Note: the PDK is modified. The flow below ran on IHP SG13G2 with a modified .lib file, in which the cells' delays, pin capacitances and power were randomly rescaled. The results are therefore not those of the original IHP SG13G2. The other PDK files (.lef, .gds, wire RC) are unchanged.

<file path="config.mk">
export PLATFORM = ihp-sg13g2
export DESIGN_NAME = demux_bit_scheduler
export DESIGN_NICKNAME = d
export VERILOG_FILES = /design/src/rtl/demux_pkg.sv /design/src/rtl/demux_bit_hold_timer.sv /design/src/rtl/demux_bit_scheduler.sv
export SDC_FILE = /design/constraint.sdc
export NUM_CORES = 1
export LEC_CHECK = 0
export BUFFER_PORTS_ARGS = -buffer_cell sg13g2_buf_1
export CELL_PAD_IN_SITES_DETAIL_PLACEMENT = 0
export CELL_PAD_IN_SITES_GLOBAL_PLACEMENT = 1
export CORE_AREA = 18 18 81 84
export DETAILED_ROUTE_END_ITERATION = 10
export DIE_AREA = 0 0 99 102
export LIB_FILES = /design/modified/sg13g2_stdcell_typ_1p20V_25C.lib
export PLACE_DENSITY_LB_ADDON = 0.1
export SYNTH_ARGS = -nofsm -noshare
export SYNTH_HDL_FRONTEND = slang
export SYNTH_SLANG_ARGS = --single-unit
</file>
<file path="constraint.sdc">
create_clock -name clk -period 2.25 [get_ports clk]
set_clock_uncertainty 0.05 [all_clocks]
set_input_delay 0.225 -clock clk [delete_from_list [all_inputs] [get_ports clk]]
set_output_delay 0.225 -clock clk [all_outputs]
set_load 0.01 [all_outputs]
</file>
<file path="src/rtl/demux_pkg.sv">
// Shared definitions for the 1-to-8 demux bit scheduler: channel geometry,
// FSM state type and the hold-counter width helper.
package demux_pkg;

  localparam int NUM_CH = 8;
  localparam int SEL_W  = 3;

  typedef enum logic [1:0] {
    IDLE  = 2'd0,
    SHIFT = 2'd1,
    DONE  = 2'd2
  } sched_state_t;

  // Hold counter needs $clog2(hold) bits, but never fewer than one.
  function automatic int hold_cnt_w(input int hold);
    return (hold <= 2) ? 1 : $clog2(hold);
  endfunction

endpackage

</file>
<file path="src/rtl/demux_bit_hold_timer.sv">
// Counts the cycles of one bit slot; 'last' flags the final cycle of the slot
// so the parent can advance the channel on the same edge the count wraps.
module bit_hold_timer
  import demux_pkg::*;
#(
  parameter int HOLD_CYCLES = 1
) (
  input  logic clk,
  input  logic rst,
  input  logic clear,
  input  logic en,
  output logic last
);

  localparam int HC_W = hold_cnt_w(HOLD_CYCLES);
  localparam logic [HC_W-1:0] LAST_HC = HC_W'(HOLD_CYCLES - 1);

  logic [HC_W-1:0] hc;

  always_ff @(posedge clk or posedge rst) begin
    if (rst) begin
      hc <= '0;
    end else if (clear || (en && last)) begin
      hc <= '0;
    end else if (en) begin
      hc <= hc + 1'b1;
    end
  end

  assign last = (hc == LAST_HC);

endmodule

</file>
<file path="src/rtl/demux_bit_scheduler.sv">
// Serialises one byte per handshake onto the demux data input while stepping
// the select lines through channels 0..7, one slot of HOLD_CYCLES per bit.
module demux_bit_scheduler
  import demux_pkg::*;
#(
  parameter int HOLD_CYCLES = 1
) (
  input  logic       clk,
  input  logic       rst,
  input  logic       in_valid,
  input  logic [7:0] in_data,
  output logic       in_ready,
  input  logic       flush,
  output logic       i,
  output logic       s0,
  output logic       s1,
  output logic       s2,
  output logic       strobe,
  output logic       busy,
  output logic       done,
  output logic [1:0] fsm_state
);

  // Handshake: a byte transfers on a rising edge where in_valid && in_ready.
  // in_ready is high only in IDLE with flush low; in_data is ignored otherwise.

  localparam logic [SEL_W-1:0] LAST_CH = SEL_W'(NUM_CH - 1);

  sched_state_t      state, next_state;
  logic [SEL_W-1:0]  ch;
  logic [NUM_CH-1:0] shreg;
  logic [SEL_W-1:0]  sel;
  logic              take;
  logic              slot_last;
  logic              timer_clear;
  logic              timer_en;

  assign take        = in_valid && in_ready;
  assign timer_en    = (state == SHIFT);
  assign timer_clear = (state != SHIFT);

  bit_hold_timer #(
    .HOLD_CYCLES(HOLD_CYCLES)
  ) u_hold_timer (
    .clk  (clk),
    .rst  (rst),
    .clear(timer_clear),
    .en   (timer_en),
    .last (slot_last)
  );

  always_ff @(posedge clk or posedge rst) begin
    if (rst) begin
      state <= IDLE;
    end else begin
      state <= next_state;
    end
  end

  always_comb begin
    next_state = state;
    case (state)
      IDLE: begin
        if (take) next_state = SHIFT;
      end
      SHIFT: begin
        if (flush) begin
          next_state = IDLE;
        end else if ((ch == LAST_CH) && slot_last) begin
          next_state = DONE;
        end
      end
      DONE:    next_state = IDLE;
      default: next_state = IDLE;
    endcase
  end

  // Channel stops at 7; the FSM leaves SHIFT on that slot's last cycle.
  always_ff @(posedge clk or posedge rst) begin
    if (rst) begin
      shreg <= '0;
      ch    <= '0;
    end else if (take) begin
      shreg <= in_data;
      ch    <= '0;
    end else if ((state == SHIFT) && slot_last && (ch != LAST_CH)) begin
      ch <= ch + 1'b1;
    end
  end

  // done is masked by flush so an abort in DONE produces no pulse.
  always_comb begin
    in_ready = 1'b0;
    i        = 1'b0;
    sel      = '0;
    strobe   = 1'b0;
    done     = 1'b0;
    case (state)
      IDLE:  in_ready = !flush;
      SHIFT: begin
        strobe = 1'b1;
        sel    = ch;
        i      = shreg[ch];
      end
      DONE:    done = !flush;
      default: ;
    endcase
  end

  assign s0        = sel[0];
  assign s1        = sel[1];
  assign s2        = sel[2];
  assign busy      = (state != IDLE);
  assign fsm_state = state;

endmodule

</file>
<file path="ihp-sg13g2_excerpts/config.mk">
# From ihp-sg13g2/config.mk (excerpt)
# The design's config.mk overrides what is set with ?=.
export DONT_USE_CELLS += \
sg13g2_lgcp_1 \
sg13g2_sighold \
sg13g2_slgcp_1 \
sg13g2_dfrbp_2
export CORE_MARGIN ?= 17.5
export PLACE_DENSITY ?= 0.65
export MIN_ROUTING_LAYER    ?= Metal2
export MAX_ROUTING_LAYER    ?= Metal5
</file>
<file path="ihp-sg13g2_excerpts/tech.lef">
# From ihp-sg13g2/lef/sg13g2_tech.lef (excerpt)
LAYER Metal1
  TYPE ROUTING ;
  DIRECTION HORIZONTAL ;
  PITCH 0.42 ;
  WIDTH 0.16 ;
END Metal1
LAYER Metal2
  TYPE ROUTING ;
  DIRECTION VERTICAL ;
  PITCH 0.48 ;
  WIDTH 0.20 ;
END Metal2
LAYER Metal3
  TYPE ROUTING ;
  DIRECTION HORIZONTAL ;
  PITCH 0.42 ;
  WIDTH 0.20 ;
END Metal3
LAYER Metal4
  TYPE ROUTING ;
  DIRECTION VERTICAL ;
  PITCH 0.48 ;
  WIDTH 0.20 ;
END Metal4
LAYER Metal5
  TYPE ROUTING ;
  DIRECTION HORIZONTAL ;
  PITCH 0.42 ;
  WIDTH 0.20 ;
END Metal5
# From ihp-sg13g2/lef/sg13g2_stdcell.lef (excerpt)
SITE CoreSite
  CLASS CORE ;
  SIZE 0.48 BY 3.78 ;
END CoreSite
</file>
<file path="ihp-sg13g2_excerpts/setRC.tcl">
# From ihp-sg13g2/setRC.tcl (excerpt)
# Resistance in kohm and capacitance in pF, per um of wire. Final timing uses extracted values instead.
set_layer_rc -layer Metal2 -resistance 2.53519E-03 -capacitance 1.69121E-04
set_layer_rc -layer Metal3 -resistance 1.54329E-03 -capacitance 1.82832E-04
set_layer_rc -layer Metal4 -resistance 6.31424E-04 -capacitance 1.66454E-04
set_layer_rc -layer Metal5 -resistance 6.84051E-04 -capacitance 8.57431E-05
set_wire_rc -signal -resistance 2.07259E-03 -capacitance 1.73072E-04
set_wire_rc -clock -resistance 2.48603E-03 -capacitance 1.44812E-04
</file>
<file path="ihp-sg13g2_excerpts/modified/cells.lib">
/* Modified .lib (not the original IHP SG13G2 values) */
/* An excerpt, not the whole library; the values are the modified ones that the flow read. Cells:
   for some kinds of gate, the type with the most instances after synthesis of the first run. Some
   cells of the worst setup path after synthesis of the first run are included. Some of that path's
   arcs have their delay table, with only the index points near the path's slews and loads. Of an
   arc's conditions, only those that set its delay on the path are kept. Further tables are
   examples, with their first few index points only. Other cells, attributes and tables are omitted.
   */
/* /design/modified/sg13g2_stdcell_typ_1p20V_25C.lib (modified) */
library (sg13g2_stdcell_typ_1p20V_25C) {
  delay_model : table_lookup;
  capacitive_load_unit (1,pf);
  leakage_power_unit : "1pW";
  time_unit : "1ns";
  voltage_unit : "1V";
  input_threshold_pct_fall : 50;
  input_threshold_pct_rise : 50;
  nom_voltage : 1.2;
  output_threshold_pct_fall : 50;
  output_threshold_pct_rise : 50;
  slew_lower_threshold_pct_fall : 20;
  slew_lower_threshold_pct_rise : 20;
  slew_upper_threshold_pct_fall : 80;
  slew_upper_threshold_pct_rise : 80;
  power_lut_template (POWER_7x7ds1) {
    variable_1 : input_transition_time;
    variable_2 : total_output_net_capacitance;
  }
  lu_table_template (TIMING_DELAY_7x7ds1) {
    variable_1 : input_net_transition;
    variable_2 : total_output_net_capacitance;
  }
  power_lut_template (passive_POWER_7x1ds1) {
    variable_1 : input_transition_time;
  }
  cell (sg13g2_a221oi_1) {
    area : 14.5152;
    cell_leakage_power : 187.849;
    pin (Y) {
      direction : "output";
      function : "!((A1*A2)+(B1*B2)+C1)";
      timing () {
        related_pin : "A1";
        timing_sense : negative_unate;
        timing_type : combinational;
        cell_rise (TIMING_DELAY_7x7ds1) {
          index_1 ("0.0186, 0.0966, 0.174");
          index_2 ("0.001, 0.0234");
          values ( \
            "0.197562, 0.568598", \
            "0.250003, 0.62493", \
            "0.2864, 0.667393" \
          );
        }
      }
    }
    pin (A1) {
      direction : "input";
      capacitance : 0.00308521;
    }
    pin (A2) {
      direction : "input";
      capacitance : 0.00312257;
    }
    pin (B1) {
      direction : "input";
      capacitance : 0.00304151;
    }
    pin (B2) {
      direction : "input";
      capacitance : 0.00314141;
    }
    pin (C1) {
      direction : "input";
      capacitance : 0.00297014;
    }
  }
  cell (sg13g2_and2_1) {
    area : 9.072;
    cell_leakage_power : 125.225;
    pin (X) {
      direction : "output";
      function : "(A*B)";
      timing () {
        related_pin : "A";
        timing_sense : positive_unate;
        timing_type : combinational;
        cell_rise (TIMING_DELAY_7x7ds1) {
          index_1 ("0.0186, 0.0966, 0.174");
          index_2 ("0.001, 0.0234, 0.039");
          values ( \
            "0.127291, 0.259357, 0.343267", \
            "0.189095, 0.32303, 0.406794", \
            "0.229653, 0.365174, 0.449372" \
          );
        }
      }
    }
    pin (A) {
      direction : "input";
      capacitance : 0.00345788;
    }
    pin (B) {
      direction : "input";
      capacitance : 0.00344912;
    }
  }
  cell (sg13g2_buf_2) {
    area : 9.072;
    cell_leakage_power : 125.266;
    pin (X) {
      direction : "output";
      function : "A";
      timing () {
        related_pin : "A";
        timing_sense : positive_unate;
        timing_type : combinational;
        cell_rise (TIMING_DELAY_7x7ds1) {
          index_1 ("0.0186, 0.0966, 0.174");
          index_2 ("0.001, 0.0468, 0.078");
          values ( \
            "0.110455, 0.248618, 0.334835", \
            "0.184212, 0.324504, 0.410627", \
            "0.231934, 0.375145, 0.4614" \
          );
        }
      }
    }
    pin (A) {
      direction : "input";
      capacitance : 0.00364077;
    }
  }
  cell (sg13g2_dfrbpq_1) {
    area : 48.9888;
    cell_leakage_power : 490.095;
    pin (Q) {
      direction : "output";
      function : "IQ";
      timing () {
        related_pin : "CLK";
        timing_sense : non_unate;
        timing_type : rising_edge;
        cell_fall (TIMING_DELAY_7x7ds1) {
          index_1 ("0.0186, 0.0966");
          index_2 ("0.001, 0.0234, 0.039");
          values ( \
            "0.183599, 0.24885, 0.29004", \
            "0.228354, 0.293755, 0.335108" \
          );
        }
      }
    }
    pin (CLK) {
      direction : "input";
      capacitance : 0.00365598;
      internal_power () {
        rise_power (passive_POWER_7x1ds1) {
          index_1 ("0.0186, 0.0966, 0.174");
          values ( \
            "0.00938978, 0.00906142, 0.00908386" \
          );
        }
      }
    }
    pin (D) {
      direction : "input";
      capacitance : 0.0018739;
    }
    pin (RESET_B) {
      direction : "input";
      capacitance : 0.00671439;
    }
    ff (IQ,IQN) {
      clear : "RESET_B'";
      clocked_on : "CLK";
      next_state : "D";
    }
  }
  cell (sg13g2_inv_1) {
    area : 5.4432;
    cell_leakage_power : 60.4831;
    pin (Y) {
      direction : "output";
      function : "!(A)";
      timing () {
        related_pin : "A";
        timing_sense : negative_unate;
        timing_type : combinational;
        cell_rise (TIMING_DELAY_7x7ds1) {
          index_1 ("0.0186, 0.0966, 0.174");
          index_2 ("0.001, 0.0234");
          values ( \
            "0.024472, 0.101027", \
            "0.0474017, 0.151581", \
            "0.0588566, 0.191626" \
          );
        }
      }
    }
    pin (A) {
      direction : "input";
      capacitance : 0.0043872;
    }
  }
  cell (sg13g2_mux2_1) {
    area : 18.144;
    cell_leakage_power : 162.584;
    pin (X) {
      direction : "output";
      function : "(!S*A0)+(S*A1)";
      timing () {
        related_pin : "S";
        timing_sense : negative_unate;
        timing_type : combinational;
        when : "(A0 * !A1)";
        cell_rise (TIMING_DELAY_7x7ds1) {
          index_1 ("0.0966, 0.174, 0.3294");
          index_2 ("0.001, 0.0234");
          values ( \
            "0.21734, 0.318585", \
            "0.247577, 0.348784", \
            "0.290493, 0.391794" \
          );
        }
      }
      internal_power () {
        related_pin : "S";
        rise_power (POWER_7x7ds1) {
          index_1 ("0.0186, 0.0966, 0.174");
          index_2 ("0.001, 0.0234, 0.039");
          values ( \
            "0.0133429, 0.0139023, 0.0139428", \
            "0.0132086, 0.0137397, 0.0138255", \
            "0.0131627, 0.0135898, 0.0136803" \
          );
        }
      }
    }
    pin (A0) {
      direction : "input";
      capacitance : 0.00419863;
    }
    pin (A1) {
      direction : "input";
      capacitance : 0.00435576;
    }
    pin (S) {
      direction : "input";
      capacitance : 0.00762597;
    }
  }
  cell (sg13g2_nand2_2) {
    area : 10.8864;
    pin (Y) {
      direction : "output";
      function : "!(A*B)";
      timing () {
        related_pin : "B";
        timing_sense : negative_unate;
        timing_type : combinational;
        cell_fall (TIMING_DELAY_7x7ds1) {
          index_1 ("0.3294, 0.6408");
          index_2 ("0.0468, 0.078, 0.1296");
          values ( \
            "0.329551, 0.431843, 0.586153", \
            "0.434824, 0.560414, 0.737361" \
          );
        }
      }
    }
    pin (A) {
      direction : "input";
      capacitance : 0.00838743;
    }
    pin (B) {
      direction : "input";
      capacitance : 0.0085697;
    }
  }
  cell (sg13g2_nand3b_1) {
    area : 12.7008;
    cell_leakage_power : 118.381;
    pin (Y) {
      direction : "output";
      function : "!(!A_N*B*C)";
    }
    pin (A_N) {
      direction : "input";
      capacitance : 0.00333384;
    }
    pin (B) {
      direction : "input";
      capacitance : 0.00445963;
    }
    pin (C) {
      direction : "input";
      capacitance : 0.00448476;
    }
  }
  cell (sg13g2_nor3_1) {
    area : 9.072;
    cell_leakage_power : 108.396;
    pin (Y) {
      direction : "output";
      function : "!(A+B+C)";
      internal_power () {
        related_pin : "C";
        rise_power (POWER_7x7ds1) {
          index_1 ("0.0186, 0.0966, 0.174");
          index_2 ("0.001, 0.0234");
          values ( \
            "0.00340514, 0.0037797", \
            "0.00325039, 0.00353378", \
            "0.00338539, 0.00346986" \
          );
        }
      }
    }
    pin (A) {
      direction : "input";
      capacitance : 0.00373362;
    }
    pin (B) {
      direction : "input";
      capacitance : 0.0037476;
    }
    pin (C) {
      direction : "input";
      capacitance : 0.00359446;
    }
  }
  cell (sg13g2_nor3_2) {
    area : 16.3296;
    pin (Y) {
      direction : "output";
      function : "!(A+B+C)";
      timing () {
        related_pin : "B";
        timing_sense : negative_unate;
        timing_type : combinational;
        cell_rise (TIMING_DELAY_7x7ds1) {
          index_1 ("0.0966, 0.174");
          index_2 ("0.001, 0.0468");
          values ( \
            "0.165101, 0.552203", \
            "0.192039, 0.600649" \
          );
        }
      }
    }
    pin (A) {
      direction : "input";
      capacitance : 0.00714202;
    }
    pin (B) {
      direction : "input";
      capacitance : 0.00713223;
    }
    pin (C) {
      direction : "input";
      capacitance : 0.00690909;
    }
  }
  cell (sg13g2_o21ai_1) {
    area : 9.072;
    cell_leakage_power : 69.652;
    pin (Y) {
      direction : "output";
      function : "!((A1+A2)*B1)";
      timing () {
        related_pin : "A1";
        timing_sense : negative_unate;
        timing_type : combinational;
        cell_rise (TIMING_DELAY_7x7ds1) {
          index_1 ("0.0186, 0.0966");
          index_2 ("0.001, 0.0234");
          values ( \
            "0.0862255, 0.288479", \
            "0.122999, 0.330281" \
          );
        }
      }
    }
    pin (A1) {
      direction : "input";
      capacitance : 0.00458531;
    }
    pin (A2) {
      direction : "input";
      capacitance : 0.00454322;
    }
    pin (B1) {
      direction : "input";
      capacitance : 0.0043651;
    }
  }
  cell (sg13g2_or2_2) {
    area : 10.8864;
    cell_leakage_power : 200.062;
    pin (X) {
      direction : "output";
      function : "(A+B)";
      timing () {
        related_pin : "A";
        timing_sense : positive_unate;
        timing_type : combinational;
        cell_rise (TIMING_DELAY_7x7ds1) {
          index_1 ("0.0186, 0.0966");
          index_2 ("0.001, 0.0468");
          values ( \
            "0.0992003, 0.205899", \
            "0.161102, 0.268945" \
          );
        }
      }
    }
    pin (A) {
      direction : "input";
      capacitance : 0.00267714;
    }
    pin (B) {
      direction : "input";
      capacitance : 0.00248916;
    }
  }
}
</file>
The following results are with the modified .lib, not the original.
# Word level (Yosys, flattened, before mapping)
# Cells that the tools add are included.
[op_classes] n_addsub=2 n_lt_le_gt_ge=1 eq_ne=7 muxes=15 bitwise_logic=1 n_reduce_logical=11
[ops] cell="two-way mux 3 bit" n=3
[ops] cell="two-way mux 1 bit" n=7
[ops] cell="two-way mux 2 bit" n=3
[ops] cell="!= test 3 bit (second input constant)" n=2
[ops] cell="nonzero test 2 bit" n=3
[ops] cell="logical AND 1 bit" n=4
[ops] cell="< comparator 3 x 4 -> 1 bit (second input constant)" n=1
[ops] cell="case mux 2 bit (2 select lines)" n=1
[ops] cell="adder 3 x 1 -> 3 bit (second input constant)" n=1
[ops] cell="binary-select mux 1 bit (select 3 bit)" n=1
[ops] cell="== test 3 bit (second input constant)" n=1
[ops] cell="== test 2 x 1 -> 1 bit (second input constant)" n=1
[ops] cell="== test 2 bit (second input constant)" n=1
[ops] cell="zero test 2 bit" n=1
[ops] cell="!= test 2 x 1 -> 1 bit (second input constant)" n=1
[ops] cell="!= test 2 bit (second input constant)" n=1
[ops] cell="AND reduction 2 bit" n=1
[ops] cell="adder 1 bit (second input constant)" n=1
[ops] cell="zero test 1 bit" n=1
[ops] cell="logical OR 1 bit" n=1
[ops] cell="NOT 1 bit" n=1
[totals] register_bits=14 in_bits=12 output_inout_bits=10 wordCells=41

# Depth between registers and ports, before layout
# Gate-level depths: netlist of the first run.
[logic_depth] ltp_word=5 depth_mapped=4 depth_no_buf=3

# Modules after synthesis
# From an unflattened synthesis of the first run, not the netlist that was laid out.
[hier_totals] cells_unflattened=65 hier_area_um2=1281.0
[modules_own_cells] mod="demux_bit_scheduler" n_inst=1 cells_each=61 area_per_inst_um2=1199.3 seq_area_each_um2=636.9
[modules_own_cells] mod="bit_hold_timer" n_inst=1 cells_each=4 area_per_inst_um2=81.6 seq_area_each_um2=49.0

# Worst setup path before layout of the first run
# OpenSTA, ideal clock, no wires.
[synth_path] kind="register -> register" from="register state[1], in the netlist fsm_state[1]" to="register shreg[0]" setup_time_ns=0.147 arrival_ns=1.388 required_ns=2.053 setup_slack_ns=0.665 stages_incl_launch_ff=4 n_path_buf=0 synth_period_minus_slack_ns=1.585 cell_sequence="dfrbpq_1 -> nor3_2 -> nand2_2 -> mux2_1"
[synth_between] elab_chain_cells=3
[synth_lines] item="start, declared" line_no="demux_bit_scheduler.sv:29" rtl="sched_state_t state, next_state;"
[synth_lines] item="start signal, assigned" line_no="demux_bit_scheduler.sv:56" rtl="state <= next_state;"
[synth_lines] item="zero test 2 bit" line_no="demux_bit_scheduler.sv:98" rtl="case (state)"
[synth_lines] item="two-way mux 1 bit" line_no="demux_bit_scheduler.sv:98"
[synth_lines] item="named net in_ready" line_no="demux_bit_scheduler.sv:12" rtl="output logic in_ready,"
[synth_lines] item="logical AND 1 bit" line_no="demux_bit_scheduler.sv:38" rtl="assign take = in_valid && in_ready;"
[synth_lines] item="end signal, assigned" line_no="demux_bit_scheduler.sv:84" rtl="shreg <= in_data;"
[synth_lines] item="end, declared" line_no="demux_bit_scheduler.sv:31" rtl="logic [NUM_CH-1:0] shreg;"
# The timed path passes the listed nets, and every way through them passes these cells.
# A chain may end at the register's enable or synchronous reset.

# Worst setup path in the final report of the first run
[layout_path] from="register state[0], in the netlist fsm_state[0]" to="output port s1"
[layout_between] elab_chain_cells=2
[layout_lines] item="== test 2 x 1 -> 1 bit" line_no="demux_bit_scheduler.sv:98"
[layout_lines] item="two-way mux 3 bit" line_no="demux_bit_scheduler.sv:98"
[layout_lines] item="end, declared" line_no="demux_bit_scheduler.sv:16" rtl="output logic s1,"
# No other way between the ends.

# The excerpt's cells in the synthesized netlist of the first run
[synth_cells_by_type] cell="dfrbpq_1" n=13 total_area_um2=636.9
[synth_cells_by_type] cell="mux2_1" n=10 total_area_um2=181.4
[synth_cells_by_type] cell="inv_1" n=5 total_area_um2=27.2
[synth_cells_by_type] cell="nor3_1" n=4 total_area_um2=36.3
[synth_cells_by_type] cell="a221oi_1" n=2 total_area_um2=29.0
[synth_cells_by_type] cell="nand3b_1" n=2 total_area_um2=25.4
[synth_cells_by_type] cell="and2_1" n=2 total_area_um2=18.1
[synth_cells_by_type] cell="nor3_2" n=1 total_area_um2=16.3
[synth_cells_by_type] cell="nand2_2" n=1 total_area_um2=10.9
[synth_cells_by_type] cell="or2_2" n=1 total_area_um2=10.9
[synth_cells_by_type] cell="buf_2" n=1 total_area_um2=9.1
[synth_cells_by_type] cell="o21ai_1" n=1 total_area_um2=9.1
[synth_cells_by_type] cell="other types (7)" n=11 total_area_um2=125.2
[synth_cells_by_type] cell="total" n=54 total_area_um2=1135.8

# Cell delays on the worst setup path before layout of the first run
# OpenSTA, ideal clock, no wires.
[synth_path_start] kind="register -> register" launch_clock_arrival_ns=0.0000
[synth_arcs] cell="dfrbpq_1" pins="CLK -> Q" edge_in_out="rise -> fall" input_slew_ns=0.0000 load_cap_pF=0.0340 arc_delay_ns=0.2661
[synth_arcs] cell="nor3_2" pins="B -> Y" edge_in_out="fall -> rise" input_slew_ns=0.1312 load_cap_pF=0.0286 arc_delay_ns=0.4157
[synth_arcs] cell="nand2_2" pins="B -> Y" edge_in_out="rise -> fall" input_slew_ns=0.4012 load_cap_pF=0.0647 arc_delay_ns=0.4156
[synth_arcs] cell="mux2_1" pins="S -> X" edge_in_out="fall -> rise" input_slew_ns=0.3166 load_cap_pF=0.0019 arc_delay_ns=0.2908
[synth_path_end] arrival_ns=1.3883 required_ns=2.0531 setup_slack_ns=0.6648

The following results are with the modified .lib, not the original.
==> results of run 1 <==
power breakdown:
part / switching, mW / internal [mW]
clock network: 0.0552 / 0.0302
logic: 0.0636 / 0.111
registers: 0.0598 / 0.331
total: 0.179 / 0.473
registers in the layout (all words and copies together) (netlist names):
name and count:
fsm_state 2, ch 3, shreg 8
per-stage QoR:
stage	setup slack, ns	hold WS (ns)
CTS	0.00727	0.0499
global route	0.00109	0.0179
finish	0.171	0.0591
floorplan	0.665	0.267
detailed placement	0.394	0.375
global placement	0.435	0.371
how the worst max path moves through the flow:
| stage | end | start | cells after the start |
|---|---|---|---|
| floorplan | shreg[0] | fsm_state[1] | 3 |
| global placement | shreg[4] | flush | 5 |
| detailed placement | shreg[2] | flush | 5 |
| CTS | i | fsm_state[0] | 4 |
| global route | s2 | fsm_state[0] | 4 |
| finish | s1 | fsm_state[0] | 4 |
cell families after synthesis:
| family | count (synthesis) | share of synthesized area (%) |
|---|---|---|
| compound gates | 4 | 4.31 |
| buf+inv | 6 | 3.19 |
| flops | 13 | 56.1 |
| mux | 11 | 19.3 |
| simple gates | 20 | 17.1 |
final cells by class:
| class | count | area share, % |
|---|---|---|
| sequential | 13 | 46.6 |
| multi-input combinational | 35 | 33.8 |
| timing repair buffer | 27 | 15.0 |
| clock buffer | 4 | 2.65 |
| inverter | 5 | 1.99 |
per-layer routing:
layer / track usage, % / up-vias
Metal5: 0 / -
Metal3: 4.61 / 0
Metal1: - / 260
Metal2: 8.04 / 204
Metal4: 0 / 0
cell usage after synthesis:
library cell  count
dfrbpq_1         13
a22oi_1           1
inv_1             5
nor2_1            3
nand2_2           1
o21ai_1           1
nor2b_2           1
nor3_2            1
nand2b_1          1
mux4_1            1
nand2_1           2
buf_2             1
or2_2             1
nor3_1            4
a221oi_1          2
and2_1            2
mux2_1           10
nand3b_1          2
nand3_1           2
timing repair:
item                                    CTS  global route
endpoints found under the setup margin    0             1
setup buffers                             0             4
resized for setup                         0             1
==> run_results.csv, run 1 <==
group,metric,value,unit
sta,min_period,2.08,ns
worst_hold_path,whs_path_depth,2,
sta,period_share,92.4,%
global_route,grt_usage,3.08,%
layout,area_delta_synth_final,20.6,%
critical_path,cp_top_family,"simple AND/OR/NAND/NOR gates",
sta,drv_fanout,0,
synthesis,avgSynthCellArea,21.0,µm²
worst_hold_path,worstHoldEndpoint,"shreg[5]",
power,pwr_density_cell,476,nW/µm²
drt,drt_iter0_markers,30,
sta,hold_viol,0,
sta,slew_headroom,83.4,%
power,ir_drop,1.81,mV
clock_tree,clk_pin_slew,0.18,ns
power,power.leakage,96.0,nW
layout,diodes,0,
synthesis,ys_ff_latch,13,
critical_path,cp.required,1.98,ns
drt,top_layer_used,"Metal3",
clock_tree,cts_sinks,13,
sta,grt_setup_unrepaired,"false",
global_route,grt_pass1_wl,3.39,mm
critical_path,cp.arrival,1.80,ns
outcome,outcome,"completed",
clock_tree,cts_hold_buf,0,
synthesis,yosysTopAreaCell,"dfrbpq_1",
critical_path,r2r_end,"shreg[2]",
drt,drt-metal2-wl,1.08,mm
layout,n_fill_cell,274,
clock_tree,clock_latency,0.40,ns
layout,final_common_cell,"buf_1",
synthesis,synthCells,54,
critical_path,slowest_stage,"dfrbpq_1",
sta,fin_setup_tns,0,ns
placed_design,gp_congestion,0.470,
floorplan,die_x,99,µm
drt,routed-wl-metal3,966,µm
critical_path,cp_cell_sequence,"nor2b_2 -> buf_1 -> and2_1 -> buf_1",
global_route,grt_pass1_vias,520,
layout,drive_above_1_share,13.1,%
synthesis,synth_area,1140,µm²
global_route,overflow,0,
critical_path,path_class,"flop to primary output",
layout,stdcell_count,84,
critical_path,r2r-start,"fsm_state[1]",
synthesis,synth_nets,66,
critical_path,slowest_delay,0.36,ns
synthesis,synth_warnings,1,
global_route,grt_max_degree,9,
worst_hold_path,hold_class,"primary input to flop",
drt,metal4WireLength,0,µm
synthesis,synth_top_area_share,56.1,%
critical_path,worstPathMaxFanout,6,
flow_run,max_cap_viol_count,0,
floorplan,rows,17,
clock_tree,cts_max_level,1,
floorplan,die_area,10100,µm²
drt,routed_wl,2.04,mm
layout,multiInputGateArea,463,µm²
floorplan,initial_core_util,28.3,%
layout,final_cell_mix,"buf_1 (25), dfrbpq_1 (12), mux2_1 (10), inv_1 (5), buf_2 (5)",
floorplan,ioPinCount,22,
synthesis,yosysUniqueCellTypes,19,
placed_design,dp_hpwl,1.62,mm
clock_tree,numCtsBuffers,3,
power,total_power,651,µW
clock_tree,tritoncts,"built",
drt,wire_per_inst,24.3,µm
placed_design,dpl.cell_count,76,
critical_path,startpoint_type,"flop",
drt,vias,464,
layout,stdcell_area,1370,µm²
placed_design,postPlaceCellArea,1300,µm²
drt,route.detailed.drc,0,
placed_design,io_buffers,21,
floorplan,core_area,4010,µm²
critical_path,path_buf_inv,2,
drt,postRouteAntennaNets,0,
worst_hold_path,hp-start,"in_data[5]",
sta,setup_viol,0,
critical_path,crit_top_cell,"buf_1",
sta,finalMaxSlewViolations,0,
clock_tree,clockBufferDepth,2,
synthesis,synth-seq-area-share,56.1,%
layout,fin_nets,97,
clock_tree,cts-root-buf,"buf_2",
sta,worst_pin_slew,0.415,ns
floorplan,nWellTaps,0,
drt,vias_per_cell,5.52,
floorplan,dieHeight,102,µm
layout,fin_util,34.2,%
sta,max_freq,0.481,GHz
critical_path,cp-end-kind,"primary output",
critical_path,reg2reg_depth,4,
global_route,grt_antenna_before_repair,0,
layout,regArea,639,µm²
critical_path,reg2reg_setup_slack,0.45,ns
synthesis,synthTopCellsByArea,"dfrbpq_1 (56%), mux2_1 (16%), mux4_1 (3.4%), nor3_1 (3.2%), a221oi_1 (2.6%)",
drt,drt-pass1-iter-count,3,
Note: power is estimated with default switching activity, not from simulation.
==> run 2: changes to the inputs <==
--- a/config.mk
+++ b/config.mk
@@ -9,6 +9,8 @@
 export CELL_PAD_IN_SITES_DETAIL_PLACEMENT = 0
 export CELL_PAD_IN_SITES_GLOBAL_PLACEMENT = 1
 export CORE_AREA = 18 18 81 84
+export CTS_BUF_LIST = sg13g2_buf_4
+export CTS_CLUSTER_SIZE = 7
 export DETAILED_ROUTE_END_ITERATION = 10
 export DIE_AREA = 0 0 99 102
 export LIB_FILES = /design/modified/sg13g2_stdcell_typ_1p20V_25C.lib
The following results are with the modified .lib, not the original.
==> run_results.csv, run 2 (synthesis results as in run 1) <==
group,metric,value,unit
outcome,outcome,"completed",
drt,vias_per_cell,5.49,
sta,grt_setup_unrepaired,"false",
clock_tree,cts_sinks,13,
placed_design,dpl.cell_count,76,
sta,drv_fanout,0,
drt,drt_iter0_markers,25,
layout,largest_register_ffs,8,
floorplan,nWellTaps,0,
drt,routed-wl-metal3,964,µm
placed_design,dp_hpwl,1.62,mm
clock_tree,numCtsBuffers,3,
floorplan,initial_core_util,28.3,%
clock_tree,cts_max_level,1,
global_route,grt_pass1_vias,519,
critical_path,startpoint_type,"flop",
power,power.leakage,95.8,nW
sta,setup_viol,0,
placed_design,io_buffers,21,
drt,vias,461,
drt,routed_wl,2.03,mm
drt,postRouteAntennaNets,0,
power,ir_drop,1.89,mV
clock_tree,tritoncts,"built",
layout,stdcell_area,1380,µm²
floorplan,die_area,10100,µm²
global_route,grt_antenna_before_repair,0,
layout,drive_above_1_share,11.9,%
layout,final_common_cell,"buf_1",
sta,fin_setup_tns,0,ns
worst_hold_path,hold_class,"primary input to flop",
layout,n_fill_cell,274,
layout,area_delta_synth_final,21.7,%
critical_path,cp.required,1.98,ns
floorplan,core_area,4010,µm²
drt,route.detailed.drc,0,
critical_path,path_class,"flop to primary output",
clock_tree,clock_latency,0.40,ns
drt,metal4WireLength,0,µm
layout,fin_util,34.5,%
placed_design,gp_congestion,0.470,
critical_path,cp-end-kind,"primary output",
layout,diodes,0,
sta,max_freq,0.487,GHz
sta,hold_viol,0,
clock_tree,cts-root-buf,"buf_4",
global_route,grt_use_metal4,0,%
floorplan,ioPinCount,22,
clock_tree,clockBufferDepth,2,
global_route,grt_usage,3.14,%
placed_design,postPlaceCellArea,1300,µm²
layout,final_cell_mix,"buf_1 (25), dfrbpq_1 (12), mux2_1 (10), inv_1 (6)",
sta,worst_pin_slew,0.422,ns
drt,drt-pass1-iter-count,3,
flow_run,max_cap_viol_count,0,
global_route,grt_pass1_wl,3.41,mm
power,pwr_density_cell,484,nW/µm²
layout,stdcell_count,84,
layout,max_flop_register,"shreg",
floorplan,dieHeight,102,µm
critical_path,worstPathMaxFanout,6,
global_route,overflow,0,
layout,fin_nets,97,
global_route,grt_max_degree,9,
global_route,grt_most_used_layer,"Metal2",
sta,period_share,91.2,%
critical_path,cp.arrival,1.78,ns
drt,wire_per_inst,24.2,µm
floorplan,rows,17,
sta,finalMaxSlewViolations,0,
floorplan,die_x,99,µm
sta,min_period,2.05,ns
sta,slew_headroom,83.2,%
global_route,grt_use_metal2,8.32,%
global_route,grt_util_metal3,4.61,%
clock_tree,clk_pin_slew,0.11,ns
drt,drt-metal2-wl,1.07,mm
## run 2: critical path, stage by stage (launching register included)
cell and delay (ns):
dfrbpq_1 0.34, nor2b_2 0.36, buf_1 0.27, and2_1 0.21, buf_1 0.20
## run 2: per-layer routing
| metal | part of all wire (%) | vias to the layer above |
|---|---|---|
| Metal1 | - | 260 |
| Metal2 | 52 | 201 |
| Metal3 | 47 | 0 |
| Metal4 | 0 | 0 |
| Metal5 | 0 | - |
## run 2: cell type report
class,instances,area [µm²],area share [%]
timing repair buffer,27,205,14.8
clock inverter,1,5.44,0.394
sequential,13,639,46.2
clock buffer,3,43.5,3.15
inverter,5,27.2,1.97
multi-input combinational,35,463,33.5
## run 2: what timing repair did
action / 4_1_cts / 5_1_grt
resized for setup: 0 / 1
setup buffers: 0 / 4
endpoints found under the setup margin: 0 / 1
hold buffers: 0 / 0
## run 2: per-stage QoR
stage	hold WS (ns)	power (mW)	setup WS, ns
3_3_place_gp	0.371	0.574	0.435
2_1_floorplan	0.267	0.526	0.665
6_report	0.0749	0.670	0.197
5_1_grt	0.0571	0.706	0.0489
4_1_cts	0.0684	0.670	0.0359
3_5_place_dp	0.375	0.570	0.394
## run 2: worst paths after layout
| kind | start | endpoint | slack [ns] | cells past startpoint |
|---|---|---|---|---|
| worst min-delay path | in_data[5] | shreg[5] | 0.07 | 2 |
| min in group asynchronous | rst | shreg[4] | 0.26 | 2 |
| worst min register to register | shreg[1] | shreg[1] | 0.40 | 1 |
| worst max-delay path | fsm_state[0] | s1 | 0.20 | 4 |
| max in group asynchronous | rst | ch[1] | 1.38 | 3 |
| worst max register to register | fsm_state[1] | shreg[2] | 0.47 | 4 |
## run 2: power by group
group | internal [mW] | total, mW | switching, mW
Combinational | 0.111 | 0.174 | 0.0632
Clock | 0.0440 | 0.104 | 0.0594
Sequential | 0.332 | 0.392 | 0.0599
==> run 3: changes to the inputs <==
--- a/config.mk
+++ b/config.mk
@@ -6,7 +6,8 @@
 export NUM_CORES = 1
 export LEC_CHECK = 0
 export BUFFER_PORTS_ARGS = -buffer_cell sg13g2_buf_1
-export CELL_PAD_IN_SITES_DETAIL_PLACEMENT = 0
+export CAP_MARGIN = 20
+export CELL_PAD_IN_SITES_DETAIL_PLACEMENT = 1
 export CELL_PAD_IN_SITES_GLOBAL_PLACEMENT = 1
 export CORE_AREA = 18 18 81 84
 export CTS_BUF_LIST = sg13g2_buf_4
The following results are with the modified .lib, not the original.
==> run_results.csv, run 3 (synthesis results as in run 1) <==
group,metric,value,unit
outcome,outcome,"completed",
placed_design,io_buffers,21,
layout,drive_above_1_share,13.3,%
layout,area_delta_synth_final,21.2,%
sta,finalMaxSlewViolations,0,
global_route,grt_antenna_before_repair,0,
sta,drv_fanout,0,
drt,drt-metal2-wl,1.15,mm
drt,routed-wl-metal3,959,µm
critical_path,cp.required,1.98,ns
floorplan,die_x,99,µm
sta,period_share,91.1,%
worst_hold_path,hold_class,"primary input to flop",
layout,fin_nets,96,
power,pwr_density_cell,486,nW/µm²
layout,final_cell_mix,"buf_1 (24), dfrbpq_1 (11), mux2_1 (10), inv_1 (6)",
power,power.leakage,93.9,nW
global_route,overflow,0,
layout,diodes,0,
critical_path,startpoint_type,"flop",
layout,largest_register_ffs,8,
clock_tree,cts-root-buf,"buf_4",
clock_tree,tritoncts,"built",
drt,drt-pass1-iter-count,4,
sta,whs,0.0759,ns
drt,vias,459,
drt,routed_wl,2.11,mm
clock_tree,cts_max_level,1,
sta,setup_viol,0,
sta,max_freq,0.488,GHz
drt,metal4WireLength,0,µm
placed_design,gp_congestion,0.470,
floorplan,die_area,10100,µm²
placed_design,dp_hpwl,1.69,mm
clock_tree,clock_latency,0.40,ns
critical_path,startpoint,"fsm_state[0]",
drt,route.detailed.drc,0,
critical_path,r2r-start,"fsm_state[1]",
critical_path,worstPathMaxFanout,6,
sta,fin_setup_tns,0,ns
critical_path,path_class,"flop to primary output",
global_route,grt_max_degree,9,
sta,worst_pin_slew,0.392,ns
global_route,grt_pass1_wl,3.37,mm
sta,hold_viol,0,
clock_tree,numCtsBuffers,3,
critical_path,cp.arrival,1.78,ns
layout,max_flop_register,"shreg",
critical_path,r2r_end,"shreg[3]",
sta,grt_setup_unrepaired,"false",
floorplan,nWellTaps,0,
sta,slew_headroom,84.4,%
layout,n_fill_cell,287,
drt,top_layer_used,"Metal3",
power,ir_drop,1.58,mV
floorplan,ioPinCount,22,
global_route,grt_pass1_vias,503,
critical_path,reg2reg_depth,4,
drt,postRouteAntennaNets,0,
critical_path,endpoint,"i",
critical_path,reg2reg_setup_slack,0.52,ns
global_route,grt_usage,3.21,%
layout,final_common_cell,"buf_1",
flow_run,max_cap_viol_count,0,
drt,vias_per_cell,5.53,
floorplan,rows,17,
drt,drt_iter0_markers,33,
drt,wire_per_inst,25.4,µm
floorplan,dieHeight,102,µm
clock_tree,clockBufferDepth,2,
clock_tree,clk_pin_slew,0.11,ns
critical_path,cp-end-kind,"primary output",
clock_tree,cts_sinks,13,
floorplan,core_area,4010,µm²
sta,min_period,2.05,ns
floorplan,initial_core_util,28.3,%
## run 3: layout make-up
cell class | count | area [µm²] | area share [%]
repair buffers | 26 | 198 | 14.4
clock inverters | 1 | 5.44 | 0.395
multi-input cells | 35 | 463 | 33.6
flip-flops and latches | 13 | 640 | 46.5
clock buffers | 3 | 43.5 | 3.16
inverters | 5 | 27.2 | 1.98
## run 3: worst min path at each step
stage,slack (ns),cells past startpoint,end,startpoint
after detailed placement,0.38,1,shreg[5],shreg[5]
after CTS,0.07,2,shreg[0],in_data[0]
after global placement,0.37,1,shreg[5],shreg[5]
after global routing,0.06,2,shreg[2],in_data[2]
after floorplan,0.27,1,fsm_state[1],flush
final,0.08,2,shreg[2],in_data[2]
## run 3: worst max-delay path: stages (launching register included)
cell	delay (ns)
dfrbpq_2	0.30
nor2b_2	0.36
o21ai_1	0.13
nor3_1	0.29
buf_1	0.30
## run 3: power by group
group | internal, mW | switching (mW)
registers | 0.333 | 0.0592
logic | 0.110 | 0.0633
clock network | 0.0441 | 0.0600
## run 3: layer usage
| metal | vias to the layer above | GRT usage, % |
|---|---|---|
| Metal1 | 259 | - |
| Metal3 | 0 | 4.53 |
| Metal5 | - | 0 |
| Metal4 | 0 | 0 |
| Metal2 | 200 | 8.74 |
## run 3: stage by stage
stage                     utilization (%)  setup slack [ns]  area (µm²)  std cells  power, mW
after CTS                            33.7            0.0365        1350         80      0.672
after global routing                 34.3            0.0553        1380         83      0.708
after global placement               32.5             0.435        1300         76      0.574
final                                34.3             0.200        1380         83      0.670
after detailed placement             32.5             0.408        1300         76      0.572
after floorplan                         -             0.665        1140         54      0.526
## run 3: timing repair
action	4_1_cts	5_1_grt
resized for setup	0	2
hold buffers	0	0
endpoints found under the setup margin	0	1
setup buffers	0	3
